$ cat config.mk
export PLATFORM = asap7
export DESIGN_NAME = text_ctrl
export DESIGN_NICKNAME = d
export VERILOG_FILES = /design/src/rtl/text_ctrl.sv
export SDC_FILE = /design/constraint.sdc
export NUM_CORES = 1
export LEC_CHECK = 0
export BUFFER_PORTS_ARGS = -buffer_cell BUFx2_ASAP7_75t_R
export CORE_ASPECT_RATIO = 1.25
export CORE_MARGIN = 2.5
export CORE_UTILIZATION = 35
export CORNER = TC
export DETAILED_ROUTE_END_ITERATION = 7
export MAX_ROUTING_LAYER = M5
export PLACE_DENSITY = 0.52
export SLEW_MARGIN = 20
export SYNTH_ARGS = -nofsm -noshare
export SYNTH_HDL_FRONTEND = slang
export SYNTH_SLANG_ARGS = --single-unit
$ cat constraint.sdc
# times in ps, capacitances in fF
create_clock -name clk -period 620 [get_ports clk]
set_input_delay 93 -clock clk [delete_from_list [all_inputs] [get_ports clk]]
set_output_delay 93 -clock clk [all_outputs]
set_load 0.5 [all_outputs]
$ cat src/rtl/text_ctrl.sv
// text_ctrl: sits between the keyboard character buffer and the LCD refresh
// engine. It pops characters, interprets printable and control codes, keeps
// the 2x16 text store and cursor, and serves the LCD read port every cycle.
//
//   state  | meaning
//   -------+---------------------------------------------------------------
//   IDLE   | waiting for the buffer; pops one character when it is ready
//   DECODE | classifies the latched code and applies write/cursor changes
//   SCROLL | 16-cycle body: line 2 moves to line 1, line 2 is blanked
//   CLEAR  | 16-cycle body: both lines blanked (also entered from reset)

module text_ctrl (
  input  logic       clk,
  input  logic       rst,
  input  logic [7:0] char_in,
  input  logic       read_ready,
  output logic       read,
  input  logic [4:0] lcd_addr,
  output logic [7:0] lcd_char,
  output logic [4:0] cursor,
  output logic       busy
);

  localparam logic [1:0] S_IDLE   = 2'd0;
  localparam logic [1:0] S_DECODE = 2'd1;
  localparam logic [1:0] S_SCROLL = 2'd2;
  localparam logic [1:0] S_CLEAR  = 2'd3;

  localparam logic [7:0] BLANK    = 8'h20;
  localparam logic [7:0] PRINT_LO = 8'h20;
  localparam logic [7:0] PRINT_HI = 8'h7E;
  localparam logic [7:0] CODE_BS  = 8'h08;
  localparam logic [7:0] CODE_CR  = 8'h0D;
  localparam logic [7:0] CODE_ESC = 8'h1B;

  localparam logic [4:0] FIRST_CELL  = 5'd0;
  localparam logic [4:0] LINE2_START = 5'd16;
  localparam logic [4:0] LAST_CELL   = 5'd31;
  localparam logic [3:0] LAST_IDX    = 4'd15;

  logic [1:0] state;
  logic [1:0] state_nxt;
  logic [7:0] cmd;
  logic [3:0] idx;
  logic [4:0] cursor_nxt;
  logic [7:0] mem [0:31];

  // Write ports: port a covers any single cell (decode writes and the
  // line-1 half of the bodies); port b always targets the line-2 cell
  // paired with idx and always writes a blank.
  logic       we_a;
  logic [4:0] addr_a;
  logic [7:0] data_a;
  logic       we_b;
  logic [4:0] addr_b;

  logic is_print;
  logic is_bs;
  logic is_cr;
  logic is_esc;
  logic body_last;
  logic in_body;

  assign is_print  = (cmd >= PRINT_LO) && (cmd <= PRINT_HI);
  assign is_bs     = (cmd == CODE_BS);
  assign is_cr     = (cmd == CODE_CR);
  assign is_esc    = (cmd == CODE_ESC);
  assign body_last = (idx == LAST_IDX);
  assign in_body   = (state == S_SCROLL) || (state == S_CLEAR);
  assign addr_b    = {1'b1, idx};

  assign read = (state == S_IDLE) && read_ready && !rst;
  assign busy = in_body;

  // Next-state, cursor and write-port decode.
  always_comb begin
    state_nxt  = state;
    cursor_nxt = cursor;
    we_a       = 1'b0;
    addr_a     = cursor;
    data_a     = cmd;
    we_b       = 1'b0;
    case (state)
      S_IDLE: begin
        if (read_ready) begin
          state_nxt = S_DECODE;
        end
      end
      S_DECODE: begin
        state_nxt = S_IDLE;
        if (is_print) begin
          // The character lands at cell 31 before the scroll moves it to 15.
          we_a   = 1'b1;
          addr_a = cursor;
          data_a = cmd;
          if (cursor == LAST_CELL) begin
            state_nxt = S_SCROLL;
          end else begin
            cursor_nxt = cursor + 5'd1;
          end
        end else if (is_bs) begin
          if (cursor != FIRST_CELL) begin
            cursor_nxt = cursor - 5'd1;
            we_a       = 1'b1;
            addr_a     = cursor - 5'd1;
            data_a     = BLANK;
          end
        end else if (is_cr) begin
          if (cursor < LINE2_START) begin
            cursor_nxt = LINE2_START;
          end else begin
            state_nxt = S_SCROLL;
          end
        end else if (is_esc) begin
          state_nxt = S_CLEAR;
        end
      end
      S_SCROLL: begin
        we_a   = 1'b1;
        addr_a = {1'b0, idx};
        data_a = mem[addr_b];
        we_b   = 1'b1;
        if (body_last) begin
          state_nxt  = S_IDLE;
          cursor_nxt = LINE2_START;
        end
      end
      S_CLEAR: begin
        we_a   = 1'b1;
        addr_a = {1'b0, idx};
        data_a = BLANK;
        we_b   = 1'b1;
        if (body_last) begin
          state_nxt  = S_IDLE;
          cursor_nxt = FIRST_CELL;
        end
      end
      default: begin
        state_nxt = S_CLEAR;
      end
    endcase
  end

  // Control registers; reset drops any latched code and restarts the clear.
  always_ff @(posedge clk) begin
    if (rst) begin
      state  <= S_CLEAR;
      idx    <= 4'd0;
      cursor <= FIRST_CELL;
      cmd    <= 8'h00;
    end else begin
      state  <= state_nxt;
      cursor <= cursor_nxt;
      if (read) begin
        cmd <= char_in;
      end
      // idx wraps 15->0 at the end of a body and rests at 0 elsewhere.
      if (in_body) begin
        idx <= idx + 4'd1;
      end else begin
        idx <= 4'd0;
      end
    end
  end

  // Text store; contents are undefined until the reset clear completes.
  always_ff @(posedge clk) begin
    if (!rst && we_a) begin
      mem[addr_a] <= data_a;
    end
    if (!rst && we_b) begin
      mem[addr_b] <= BLANK;
    end
  end

  // LCD read port: registered, never stalled, reads the pre-write value.
  always_ff @(posedge clk) begin
    if (rst) begin
      lcd_char <= BLANK;
    end else begin
      lcd_char <= mem[lcd_addr];
    end
  end

endmodule

**Word level (Yosys, flattened, before mapping)**

Memory sizes are Yosys's and may differ from the RTL's. A register that Yosys moved wholly into a read port is not among the register bits.
Index checks and enable logic that the tools add are counted.

- Bits of input ports: 16
- Register bits after elaboration: 19
- Output and inout port bits: 15
- Word-level logic and storage cells: 76
- Memories kept: 1
- Latch bits: 0
- Bits in read-only memories: 0
- RAM bits: 256

- Bitwise logic cells: 1
- Multiply operators: 0
- Shifts and indexed selects: 0
- Div/mod/pow operators: 0
- Equal/unequal tests: 15
- Multiplexer cells: 35
- Reduce and logical (&&, ||, !) cells: 14
- Magnitude comparators: 3
- $add $sub $neg: 3

Memories:

| memory | depth | bits a word | read ports | clocked after memory_dff | wr ports | RTL line | RTL |
|---|---|---|---|---|---|---|---|
| mem | 32 | 8 | 2 | 2 | 2 | 46 | `logic [7:0] mem [0:31];` |

Operators with widths:

| operator | count |
|---|---|
| two-way mux 5 bit | 11 |
| two-way mux 8 bit | 3 |
| case mux 8 bit (3 select lines) | 1 |
| equality test 8 x 4 -> 1 bit (second input constant) | 2 |
| two-way mux 2 bit | 8 |
| case mux 5 bit (3 select lines) | 1 |
| case mux 5 bit (2 select lines) | 1 |
| equality test 8 x 5 -> 1 bit (second input constant) | 1 |
| >= comparator 8 x 6 -> 1 bit (second input constant) | 1 |
| less-or-equal comparator 8 x 7 -> 1 bit (second input constant) | 1 |
| two-way mux 1 bit | 8 |
| != test 4 bit (second input constant) | 2 |
| != test 2 bit (second input constant) | 3 |
| case mux 2 bit (3 select lines) | 1 |
| AND reduction 6 bit | 1 |
| adder 5 x 1 -> 5 bit (second input constant) | 1 |
| equality test 5 bit (second input constant) | 1 |
| logical AND 1 bit | 5 |
| < comparator 5 bit (second input constant) | 1 |
| nonzero test 5 bit | 1 |
| subtractor 5 x 1 -> 5 bit (second input constant) | 1 |
| adder 4 x 1 -> 4 bit (second input constant) | 1 |
| equality test 2 bit (second input constant) | 2 |
| equality test 4 bit (second input constant) | 1 |
| other kinds (11) | 12 |

**Longest topological paths before layout**

Gate-level depths: netlist of run 1.

- Word-level depth: 8
- Mapped depth: 11
- Gate-level depth less buffers: 7

**Worst setup path before layout of run 1**

No wires, ideal clock.

- Kind: register to register
- From: register cmd[5]
- To: memory mem[18][6]
- Cell stages (with the launch flop): 12
- Arrival time: 370.8 ps
- Path slack: 229.1 ps
- Clock period less this slack: 390.9 ps
- Library setup time: 20.2 ps
- Buffers on the path: 4
- Required time: 599.8 ps
- Cells stage by stage: DFFHQNx1 > BUFx6f > NAND3x1 > OR5x1 > OR4x1 > AO22x2 > BUFx6f > OR4x1 > BUFx6f > BUFx12f > NAND2x1 > OA211x2

RTL lines:

| what | RTL line | RTL |
|---|---|---|
| start, declared | 43 | `logic [7:0] cmd;` |
| start signal, assigned | 155 | `cmd <= char_in;` |
| end, declared | 46 |  |

==> results by group, run 1 <==
Timing
  • Max Clock Skew: 9.46 ps
  • Fmax achieved: 1950 MHz
  • Setup_tns: 0 ps
  • Worst relative slew slack: 0.244
  • Unrepaired setup endpoints after global routing: no
  • Worst slew pin tran: 242 ps
  • Fin crit share: 0.825
  • Hold Fails Final Rpt: 0
  • Post-layout min period: 512 ps
  • Setup Viol. Count Final: 0
  • Max Transition Viols Final: 0

Yosys
  • Yosys warning total: 1
  • Seq/Total Area, Yosys: 0.354
  • Syn Area/Cell: 0.121 sq um
  • Top cells by count, synth: NAND2x1 (345), DFFHQNx1 (283), OA211x2 (260)
  • Post-synthesis async set-or-reset flop share: 0
  • Synth cell types: 40
  • Commonest register cell after synthesis: DFFHQNx1
  • Synth top area share: 0.354
  • Most common cell in the netlist: NAND2x1
  • Mapped Cells: 1931
  • Syn_nets: 1947
  • Netlist Area Pre-Place: 233 sq um
  • Synth Register Bits: 283
  • Largest cells by area after synthesis: DFFHQNx1 (35%), OA211x2 (13%), NAND2x1 (13%)
  • Area leader, netlist: DFFHQNx1

Die
  • Core area: 658 sq um
  • Initial Util: 0.354
  • Area of the die: 950 sq um
  • Chip Height: 33.8 um
  • Die Wd: 28.1 um
  • I/O pin cnt: 31
  • Cell row count: 106

Routing
  • DR pass1 iterations: 4
  • Starting DRT DRC Count: 446
  • ANT nets after route: 0
  • Vias post-DR: 17000
  • Routed len/inst: 2.95 um
  • DRC Markers: 0
  • Vias per cell: 8.30
  • Wirelength, routed: 6070 um

Worst setup path
  • Critical-path cell list: NAND3x1 > XNOR2x2 > OR4x1 > NAND3x1 > NOR2x1 > NAND2x1 > OA21x2
  • Max incr delay on CP: 95 ps
  • Worst path required time: 694 ps
  • Critical path class: reg -> reg
  • Crit. Startpoint: cursor[1]
  • CP max stage cell: DFFHQNx1
  • Critical Path AT: 586 ps
  • CP top delay family: simple AND/OR/NAND/NOR gates
  • Worst Setup End Kind: flip-flop
  • Crit path max fanout: 18
  • R2r startpoint: cursor[1]
  • Most frequent CP cell: NAND3x1
  • CP bufs+invs: 0
  • Startpoint types: flip-flop

Place
  • Port Buffers: 30
  • Placed instance count: 2025
  • Routability cong.: 0.602
  • DP HPWL: 4060 um

Clock tree
  • CTS H-tree depth: 1
  • Root Driver: BUFx8
  • Post-CTS setup buffer count: 0
  • PostCTS Resize Cnt: 0
  • CTS Sinks: 283
  • Total CTS buffers: 17
  • Clock slew at reported path FFs: 20 ps
  • CTS max path bufs: 3
  • CTS tree: built
  • Worst skew pair latency: 89 ps
  • Hold Buf Count CTS: 0

Outcome
  • Status: completed

Power and ir drop
  • Worst IR Drop VDD: 2.42 mV
  • Lkg Pwr: 214 nW
  • Total power: 0.00135 W
  • PwrDens: 5710 nW/um^2

Finish
  • Final Core Density: 0.358
  • Area of the multi-input gates: 127 sq um
  • Fin nets: 1848
  • ANT cells: 0
  • Synth-to-layout area growth: 1.30%
  • Layout cell share with drive strength beyond 1: 0.293
  • FF/Latch Area: 82.6 sq um
  • FILL cells: 3134
  • Final std cells w/o fill: 2054

Global route
  • All-Layer GR Usage: 0.0955
  • First-pass GRT wire length: 8840 um
  • Vias in the first global route: 14600
  • Largest net degree at the start of global routing: 119
  • Remaining global-route overflow: 0

Worst hold path
  • Hold crit path type: in -> reg
  • Hold_sp: char_in[2]

Flow run
  • Max_cap viols: 0
## through the flow
step	hold slack (ps)	worst slack (ps)	cell area, sq um
floorplan	63.6	229	233
global placement	65.3	130	229
detailed placement	65.2	122	229
CTS	20.0	117	236
global route	21.7	95.9	236
finish	27.5	108	236
## where the power goes
part | internal (W) | total (W) | switching [W]
clock | 0.000232 | 0.000430 | 0.000198
sequential | 0.000627 | 0.000661 | 0.0000335
combinational | 0.000139 | 0.000257 | 0.000118
total | 0.000997 | 0.00135 | 0.000350
## cell usage in the layout, fill, tap and decap left out, types with 4 or more instances in the layout
| cell type | synthesis | final |
|---|---|---|
| AND2x2 | 27 | 27 |
| AND3x1 | 59 | 59 |
| AND4x1 | 7 | 7 |
| AO21x1 | 124 | 124 |
| AO221x1 | 7 | 7 |
| AO22x1 | 13 | 13 |
| AO32x1 | 16 | 16 |
| AOI21x1 | 4 | 4 |
| BUFx16f | 0 | 14 |
| BUFx2 | 120 | 31 |
| BUFx3 | 30 | 23 |
| BUFx6f | 22 | 6 |
| DFFHQNx1 | 283 | 282 |
| INVx1 | 185 | 184 |
| NAND2x1 | 345 | 345 |
| NOR2x1 | 59 | 59 |
| OA211x2 | 260 | 260 |
| OA21x2 | 142 | 142 |
| OAI21x1 | 15 | 15 |
| OR2x2 | 8 | 8 |
| OR3x1 | 135 | 135 |
| OR4x1 | 35 | 35 |
## kinds of logic after synthesis
kind of cell    Yosys count  synth area share
buf+inv                 363             0.101
xor+xnor                  2           0.00138
flops                   283             0.354
simple gates            693             0.268
compound gates          590             0.275
## metal layers
metal	vias to the layer above	GRT usage	routed length, um
M4	59	0.0104	378
M7	-	-	0
M1	6470	-	-
M2	9748	0.170	2450
M3	764	0.160	3120
M5	0	0.0117	113
M6	0	-	0
## layout make-up
class,count,area share
multi-input cells,1285,0.537
flip-flops and latches,283,0.350
inverters,186,0.0346
clock buffers,26,0.0288
well taps,212,0.0262
repair buffers,59,0.0221
clock inverters,3,0.00111
## registers in the layout, indices dropped and copies added, names as in the netlist
register and count:
state 2, cmd 8, lcd_char 8, cursor 5, mem 256, idx 4
## path summary, 6_finish.rpt
path | to | slack [ps] | cells after the start
hold / removal | cmd[2] | 28 | 2
setup reg to reg | mem[1][7] | 108 | 7
hold reg to reg | mem[0][5] | 66 | 2
setup / recovery | mem[1][7] | 108 | 7
No activity file was read; power rests on OpenSTA's default activity.
==> run 2: changes to the inputs <==
==> constraint.sdc (replaced) <==
# times in ps, capacitances in fF
create_clock -name clk -period 530 [get_ports clk]
set_input_delay 79.5 -clock clk [delete_from_list [all_inputs] [get_ports clk]]
set_output_delay 79.5 -clock clk [all_outputs]
set_load 0.5 [all_outputs]
==> run 2 against run 1 <==
Register-to-register slack lost 71 ps; wire length grew 0.31%; sequential power grew 17%; fmax grew 3.8%; global-route usage is essentially flat; clock skew grew 3.4 ps; clock power grew 27%; first-iteration DRC count shrank 5.2%; sequential share of layout area shrank 0.37 points; largest cell class unchanged.
==> results by group, run 2 (same netlist as run 1, synthesis figures left out) <==
Outcome
  • Status: completed

Worst setup path
  • Critical-path cell list: INVx1 > OR5x1 > NOR2x1 > OR3x1 > NOR3x1 > NAND2x1 > OA21x2
  • Worst path required time: 600 ps
  • CP bufs+invs: 1
  • Worst Setup End Kind: flip-flop
  • Startpoint types: flip-flop
  • Critical Path AT: 563 ps
  • CP top delay family: simple AND/OR/NAND/NOR gates
  • Critical path class: reg -> reg
  • Max incr delay on CP: 90 ps
  • Crit path max fanout: 12
  • CP max stage cell: NOR3x1

Routing
  • Vias per cell: 8.22
  • ANT nets after route: 0
  • Vias post-DR: 17000
  • Starting DRT DRC Count: 423
  • Routed len/inst: 2.94 um
  • DRC Markers: 0
  • Wirelength, routed: 6090 um
  • DR pass1 iterations: 4

Clock tree
  • Hold Buf Count CTS: 0
  • PostCTS Resize Cnt: 0
  • CTS H-tree depth: 1
  • CTS Sinks: 283
  • Clock slew at reported path FFs: 17 ps
  • CTS tree: built
  • Post-CTS setup buffer count: 0
  • Worst skew pair latency: 92 ps
  • Total CTS buffers: 18
  • Root Driver: BUFx8
  • CTS max path bufs: 3

Flow run
  • Max_cap viols: 0

Global route
  • All-Layer GR Usage: 0.0958
  • Vias in the first global route: 14800
  • Largest net degree at the start of global routing: 84
  • Remaining global-route overflow: 0
  • First-pass GRT wire length: 8890 um

Place
  • Routability cong.: 0.617
  • Pre-CTS WS: 54.8 ps
  • DP HPWL: 4080 um
  • Port Buffers: 30

Finish
  • Largest register by flop count: mem
  • Final Core Density: 0.362
  • Fin nets: 1865
  • ANT cells: 0
  • Synth-to-layout area growth: 2.38%
  • Most frequent cells in the layout: NAND2x1 (345), DFFHQNx1 (282), OA211x2 (260)
  • Layout cell share with drive strength beyond 1: 0.300
  • Max FFs per register: 256
  • Largest registers: mem: 256 flops, cmd: 8 flops, lcd_char: 8 flops
  • Commonest non-fill, non-tap cell in the layout: NAND2x1
  • FILL cells: 3182

Timing
  • Unrepaired setup endpoints after global routing: no
  • Post-layout min period: 493 ps
  • Setup_tns: 0 ps
  • Max Clock Skew: 12.8 ps
  • Worst relative slew slack: 0.439
  • Worst slew pin tran: 180 ps
  • Fmax achieved: 2030 MHz
  • Hold Fails Final Rpt: 0
  • Fin crit share: 0.930
  • Final WS setup: 37.1 ps
  • Setup Viol. Count Final: 0
  • Max Transition Viols Final: 0

Die
  • I/O pin cnt: 31
  • Die Wd: 28.1 um
  • Chip Height: 33.8 um
  • Core area: 658 sq um
  • Initial Util: 0.354
  • Area of the die: 950 sq um
  • Cell row count: 106

Worst hold path
  • Hold crit path type: in -> reg

Power and ir drop
  • PwrDens: 6790 nW/um^2
  • Lkg Pwr: 218 nW
  • Worst IR Drop VDD: 2.65 mV
-- run 2: changes by cell type in the layout (fill, tap and decap cells not counted), moves of 2 or more --
cell / previous run / this run
BUFx16f: 14 / 16
BUFx10: 3 / 1
BUFx3: 23 / 38
BUFx2: 31 / 29
INVx5: 0 / 2
-- run 2: area by class of cell --
type | instances | area [sq um] | area share
clock buffer | 25 | 7.32 | 0.0307
inverter | 186 | 8.16 | 0.0342
multi-input combinational | 1285 | 127 | 0.532
sequential | 283 | 82.6 | 0.346
tap | 212 | 6.18 | 0.0259
timing repair buffer | 75 | 6.66 | 0.0279
clock inverter | 6 | 0.787 | 0.00330
-- run 2: where the power goes --
part	internal, W	switching, W	leakage, nW
logic	0.000164	0.000137	142
clock network	0.000299	0.000245	12.2
registers	0.000734	0.0000394	63.4
-- run 2: worst register-to-register path, delay by kind of cell (launching register included) --
family,cells,stage delay (ps)
simple gates,5,330
flops,1,75
compound gates,1,38
buf+inv,1,30
-- run 2: per-stage QoR --
step	std cells	total power, W	instance area, sq um	hold slack (ps)
after global placement	2041	0.00109	230	65.0
after global routing	2072	0.00166	238	1.98
after detailed placement	2041	0.00109	230	65.3
after floorplan	1931	0.00106	233	63.6
after CTS	2072	0.00163	238	1.65
final	2072	0.00162	238	8.94
-- run 2: path summary, 6_finish.rpt --
check             cells after the start  slack [ps]        from          to
setup / recovery                      7          37      cmd[0]   mem[4][7]
hold / removal                        2           9  char_in[4]      cmd[4]
setup reg to reg                      7          37      cmd[0]   mem[4][7]
hold reg to reg                       2          66  mem[13][7]  mem[13][7]
-- run 2: per-layer routing --
metal  vias up  wire length, um  track usage
M1        6505                -            -
M5           0               79      0.00781
M6           0                0            -
M2        9712             2430        0.167
M3         760             3170        0.164
M4          52              413       0.0128
M7           -                0            -
